`src/rtl/pc_sequencer.sv`:
```
// Program-flow controller: owns the fetch PC and a hardware return-address stack.
// Sequences advance, relative jump, call and return; halt/resume and a sticky fault state.
module pc_sequencer #(
  parameter int unsigned AW    = 12,
  parameter int unsigned DEPTH = 8,
  parameter int unsigned SPW   = 4
) (
  input  logic          clk,
  input  logic          rst,
  input  logic          en,
  input  logic          jump,
  input  logic          call,
  input  logic          ret,
  input  logic          halt,
  input  logic          resume,
  input  logic [AW-1:0] offset,
  output logic [AW-1:0] pc,
  output logic [AW-1:0] stk0,
  output logic [SPW-1:0] sp,
  output logic          empty,
  output logic          full,
  output logic          halted,
  output logic          fault
);

  localparam int unsigned IW = $clog2(DEPTH);

  typedef enum logic [1:0] {StRun, StHalt, StFault} state_e;

  state_e         state_q, state_d;
  logic [AW-1:0]  pc_q, pc_d;
  logic [SPW-1:0] sp_q, sp_d;
  logic [AW-1:0]  stack_q [DEPTH];
  logic           push;
  logic [AW-1:0]  push_val;
  logic [SPW-1:0] sp_m1;
  logic [AW-1:0]  top;

  assign sp_m1 = sp_q - SPW'(1);
  assign top   = stack_q[sp_m1[IW-1:0]];
  assign empty = (sp_q == '0);
  assign full  = (sp_q == SPW'(DEPTH));

  always_comb begin
    state_d  = state_q;
    pc_d     = pc_q;
    sp_d     = sp_q;
    push     = 1'b0;
    push_val = pc_q + AW'(1);
    unique case (state_q)
      StRun: begin
        // Strobe priority: halt > ret > call > jump > sequential advance.
        if (en) begin
          if (halt) begin
            state_d = StHalt;
          end else if (ret) begin
            if (empty) begin
              state_d = StFault;
            end else begin
              pc_d = top;
              sp_d = sp_m1;
            end
          end else if (call) begin
            if (full) begin
              state_d = StFault;
            end else begin
              push = 1'b1;
              sp_d = sp_q + SPW'(1);
              pc_d = pc_q + offset;
            end
          end else if (jump) begin
            pc_d = pc_q + offset;
          end else begin
            pc_d = pc_q + AW'(1);
          end
        end
      end
      StHalt: begin
        if (resume) state_d = StRun;
      end
      StFault: begin
        state_d = StFault;
      end
      default: begin
        state_d = StRun;
      end
    endcase
  end

  always_ff @(posedge clk) begin
    if (rst) begin
      state_q <= StRun;
      pc_q    <= '0;
      sp_q    <= '0;
      for (int unsigned i = 0; i < DEPTH; i++) begin
        stack_q[i] <= '0;
      end
    end else begin
      state_q <= state_d;
      pc_q    <= pc_d;
      sp_q    <= sp_d;
      if (push) stack_q[sp_q[IW-1:0]] <= push_val;
    end
  end

  assign pc     = pc_q;
  assign sp     = sp_q;
  assign stk0   = empty ? '0 : top;
  assign halted = (state_q == StHalt);
  assign fault  = (state_q == StFault);

endmodule

```
`config.mk`:
```
export PLATFORM = ihp-sg13g2
export DESIGN_NAME = pc_sequencer
export DESIGN_NICKNAME = d
export VERILOG_FILES = /design/src/rtl/pc_sequencer.sv
export SDC_FILE = /design/constraint.sdc
export NUM_CORES = 1
export LEC_CHECK = 0
export BUFFER_PORTS_ARGS = -buffer_cell sg13g2_buf_2
export CORE_UTILIZATION = 45
export DETAILED_ROUTE_END_ITERATION = 10
export RECOVER_POWER = 100
export SYNTH_ARGS = -nofsm -noshare
export SYNTH_HDL_FRONTEND = slang
export SYNTH_SLANG_ARGS = --single-unit
export TNS_END_PERCENT = 10
```
`constraint.sdc`:
```
create_clock -name clk -period 3.45 [get_ports clk]
set_input_delay 0.5175 -clock clk [delete_from_list [all_inputs] [get_ports clk]]
set_output_delay 0.5175 -clock clk [all_outputs]
set_load 0.02 [all_outputs]
```
After elaboration in Yosys (flattened, before gate mapping)
Memories as Yosys holds them, arrays and structs flattened.
Index checks and enable logic that the tools add are counted.
Word-level totals
  bits in registers: 18
  memory bits (writable): 96
  bits of input ports: 20
  output and inout port bits: 32
  word-level logic and storage cells: 59
  memories kept: 1
Cells by class
  add/sub/neg operators: 4
  eq/ne operators: 11
  mux-type cells: 32
  bitwise gates (word level): 1
  reductions and logical operators: 7
Memory list
  stack_q: depth 8, width 12, read ports 1, clocked after memory_dff 0, write ports 8, line 33  | logic [AW-1:0] stack_q [DEPTH];
Operator list (number)
  two-way mux 12 bit: 7
  two-way mux 4 bit: 4
  two-way mux 2 bit: 7
  adder 12 x 1 -> 12 bit (second input constant): 1
  adder 12 bit: 1
  two-way mux 1 bit: 12
  inequality test 4 bit (second input constant): 3
  OR reduction 12 bit: 1
  AND reduction 5 bit: 2
  inequality test 2 bit (second input constant): 4
  case mux 2 bit (3 select lines): 1
  AND reduction 6 bit: 1
  adder 4 x 1 -> 4 bit (second input constant): 1
  equality test 4 bit (second input constant): 1
  logical NOT 4 bit: 1
  subtractor 4 x 1 -> 4 bit (second input constant): 1
  two-way mux 3 bit: 1
  inequality test 3 bit (second input constant): 1
  equality test 2 x 1 -> 1 bit (second input constant): 1
  equality test 2 bit (second input constant): 1
  logical NOT 2 bit: 1
  nonzero test 2 bit: 1
  inverter 1 bit: 1

Logic depth before layout (Yosys ltp)
  depth in word-level cells: 12
  depth in mapped cells: 11
  gate-level depth less buffers: 9

Worst setup path before layout
Ideal clock, no wire load.
  path kind: reg2out
  start point: register sp_q[0] (netlist: sp[0])
  end point: output port stk0[9]
  arrival time: 1.285 ns
  required time: 2.932 ns
  path slack: 1.647 ns
  cell stages (with the launch flop): 7
  buffers on the path: 3
  path through: dfrbpq_1 > buf_2 > buf_2 > buf_2 > mux4_1 > mux2_2 > nor2b_1
Between the ends
  word-level cells in the longest chain between the ends: 3
  elaborated cells between the ends (all ways): 4
  those cells by class: 1 x add/sub; 1 x mux; 1 x reduce/logical; 1 x memory
RTL lines
  start: declaration: line 32  | logic [SPW-1:0] sp_q, sp_d;
  start signal: assignment: line 101  | sp_q <= sp_d;
  subtractor 4 x 1 -> 4 bit: line 39  | assign sp_m1 = sp_q - SPW'(1);
  memory read (8 x 12 bit)
  two-way mux 12 bit (*): line 108  | assign stk0 = empty ? '0 : top;
  end: declaration: line 18  | output logic [AW-1:0] stk0,
Every way passes the cells marked *; elsewhere a longest branch is shown, timed or not.

Final worst setup path
  start point: register sp_q[0] (netlist: sp[0])
  end point: output port stk0[1]
Same word-level chain as after synthesis.

==> qor.yml <==
routing:
  wirelength_um: 23600
  dr.pass1.iters: 4
  remaining_drc_errors: 0
  ant_nets: 0
  detail_route.iter0.violations: 297
  routed_wire_length_per_instance_um: 26.0
  via_count: 5651
  routed_via_density: 6.21
outcome:
  status: "complete, but fails checks"
  violated_checks: "fanout limit"
worst_setup_path:
  worstPathArrival_ps: 2150
  worst_setup_path_start_kind: "flop"
  critPathMaxFanout: 8
  critPathRequiredTime_ps: 2930
  setup.worst_path.class: "flop to primary output"
  cp-end-kind: "primary output"
cts:
  numClockSinks: 114
  cts_resized: 0
  clk_path_buf_depth: 3
  postCtsHoldBufs: 0
  clockRootBuffer: "sg13g2_buf_8"
  tritoncts: "built"
  cts_max_level: 5
  clk_transition_reported_paths_ps: 30
  cts_buffers: 49
  post-cts-setup-buffers: 0
  source_to_sink_clock_delay_at_the_later_pin_of_the_worst_skew_pair_ps: 370
finish:
  n_antenna_cell: 0
  footprint_of_the_multi_input_gates_um2: 5190
  layout.cell_area.non_filler_um2: 14200
  final_layout_size_suffix_gt1_share_pct: 8.02
  most_common_library_cell_in_the_layout_ignoring_fill_and_taps: "sg13g2_o21ai_1"
  final-instance-count-excl-fill: 910
  mostFrequentLayoutCells: "sg13g2_o21ai_1 (127), sg13g2_dfrbpq_1 (114), sg13g2_tiehi (114)"
  num-fill-cells: 1389
  area_growth_syn_to_layout_pct: 22.4
  register_area_um2: 5580
  num-nets-final: 918
yosys:
  synth_simple_gate_area_share_pct: 17.8
  cells_after_synthesis: 675
  post_synth_xor_area_fraction_pct: 3.74
  synth_ff_type: "sg13g2_dfrbpq_1"
  yosysTopAreaCellShare_pct: 48.0
  synthMuxAreaShare_pct: 8.64
  ys.warnings.count: 1
  post_synth_num_cell_types: 36
  synth_sequential_area_ratio_pct: 48.0
  synth.area.top_cells: "sg13g2_dfrbpq_1 (48%), sg13g2_o21ai_1 (9.9%), sg13g2_nand3_1 (8.4%)"
  ys_seq_elements: 114
  synth-compound-area-share_pct: 14.5
  netlist_area_um2: 11600
  synthesis.area_per_instance_um2: 17.2
  synth_comb_area_leader: "simple AND/OR/NAND/NOR gates"
  post-synth-top-area-cell: "sg13g2_dfrbpq_1"
power_and_ir_drop:
  power.leakage_uw: 0.782
  power.total_uw: 3990
  pwr_density_cell_nw_per_um2: 280
  max-vdd-ir-drop_v: 0.00314
floorplan:
  ioPinCount: 52
  number_of_well_taps: 0
  row_count: 42
  die_height_um: 196
  die_area_um2: 38300
  starting_density_pct: 45.7
  design.core.area_um2: 25500
  floorplan.die.width_um: 196
sta:
  grt_setup_unrepaired: "no"
  final_hold_viol_count: 0
  fin_hold_ws_ps: 287
  worst_max_slew_pin_slew_ps: 446
  count_of_endpoints_failing_setup_in_the_final_report: 0
  timing.clock.skew_ps: 11.2
  timing.fmax_ghz: 0.375
  tmin_final_ps: 2670
  drv_fanout: 1
  slew_violations: 0
  tns_ps: 0
  maxSlewHeadroom_pct: 82.2
  timing.final.crit_share_pct: 77.3
place:
  post-dp-hpwl_um: 17700
  placedCellCount: 847
  io_buffer_count: 51
  place_congestion: 0.521
  postPlaceCellArea_um2: 12700
grt:
  vias_in_the_first_global_route: 5748
  grt_max_degree: 17
  global_route_wire_length_before_repair_um: 37600
  grt_remaining_overflow: 0
  grt_antenna_before_repair: 0
  grt_use_total_pct: 8.37
flow_run:
  timing.max_cap.violations: 0
min_path:
  hp-class: "flop to flop"
power by group:
| group | switching (uW) | internal, uW |
|---|---|---|
| Sequential | 10.4 | 1810 |
| Clock | 546 | 1380 |
| Combinational | 147 | 88.7 |
| Total | 703 | 3280 |
cell type report:
| cell class | count | share of cell area [%] |
|---|---|---|
| clock inverters | 14 | 0.535 |
| inverters | 16 | 0.637 |
| multi-input cells | 473 | 36.4 |
| clock buffers | 49 | 10.6 |
| flip-flops and latches | 114 | 39.2 |
| repair buffers | 130 | 6.85 |
| tie cells | 114 | 5.81 |
per-layer routing:
metal / global-route usage (%) / wire (um) / up-vias
Metal1: - / - / 2862
Metal2: 21.1 / 12300 / 2608
Metal3: 12.9 / 10200 / 179
Metal4: 0.405 / 1090 / 2
Metal5: 0 / 14 / -
critical path, stage by stage, from the launching register on:
cell	delay [ps]
sg13g2_dfrbpq_1	280
sg13g2_buf_1	330
sg13g2_buf_1	370
sg13g2_mux4_1	310
sg13g2_nor2b_1	80
sg13g2_a21oi_1	200
sg13g2_nor2_1	70
sg13g2_buf_1	130
worst paths after layout:
kind,start,endpoint,slack (ps),depth (start not counted)
worst max-delay path,sp[0],stk0[1],780,7
worst min-delay path,stack_q[5][5],stack_q[5][5],290,2
worst max register to register,sp[0],pc[7],1390,10
worst min register to register,stack_q[5][5],stack_q[5][5],290,2
sequential cells by signal, indices dropped and copies added (netlist names):
register	flops
stack_q	96
pc	12
sp	4
state_q	2
synthesized netlist by cell type, drive strengths merged, types with 6 or more instances:
| library cell | number |
|---|---|
| o21ai | 127 |
| dfrbpq | 114 |
| nand3 | 108 |
| buf | 69 |
| nor2 | 42 |
| nand2 | 30 |
| a21oi | 25 |
| mux4 | 23 |
| xnor2 | 23 |
| nor2b | 22 |
| inv | 16 |
| nor3 | 12 |
| a221oi | 11 |
| and2 | 9 |
| a21o | 7 |
| mux2 | 7 |
| xor2 | 7 |
| a22oi | 6 |
cells by family (layout without fill, tap and decap cells):
| group | Yosys count | after routing |
|---|---|---|
| XOR/XNOR | 30 | 30 |
| multiplexers | 30 | 30 |
| AND/OR/NAND/NOR | 237 | 237 |
| other | 1 | 114 |
| buffers and inverters | 87 | 209 |
| flip-flops | 114 | 114 |
| AO/OA/AOI/OAI | 176 | 176 |
through the flow:
stage                     setup WS [ps]  util [%]
after floorplan                    1650         -
after global placement             1350      50.1
after detailed placement           1330      50.1
after CTS                           910      56.3
after global routing                664      56.0
final                               782      56.0
No activity file was read; power rests on OpenSTA's default activity.
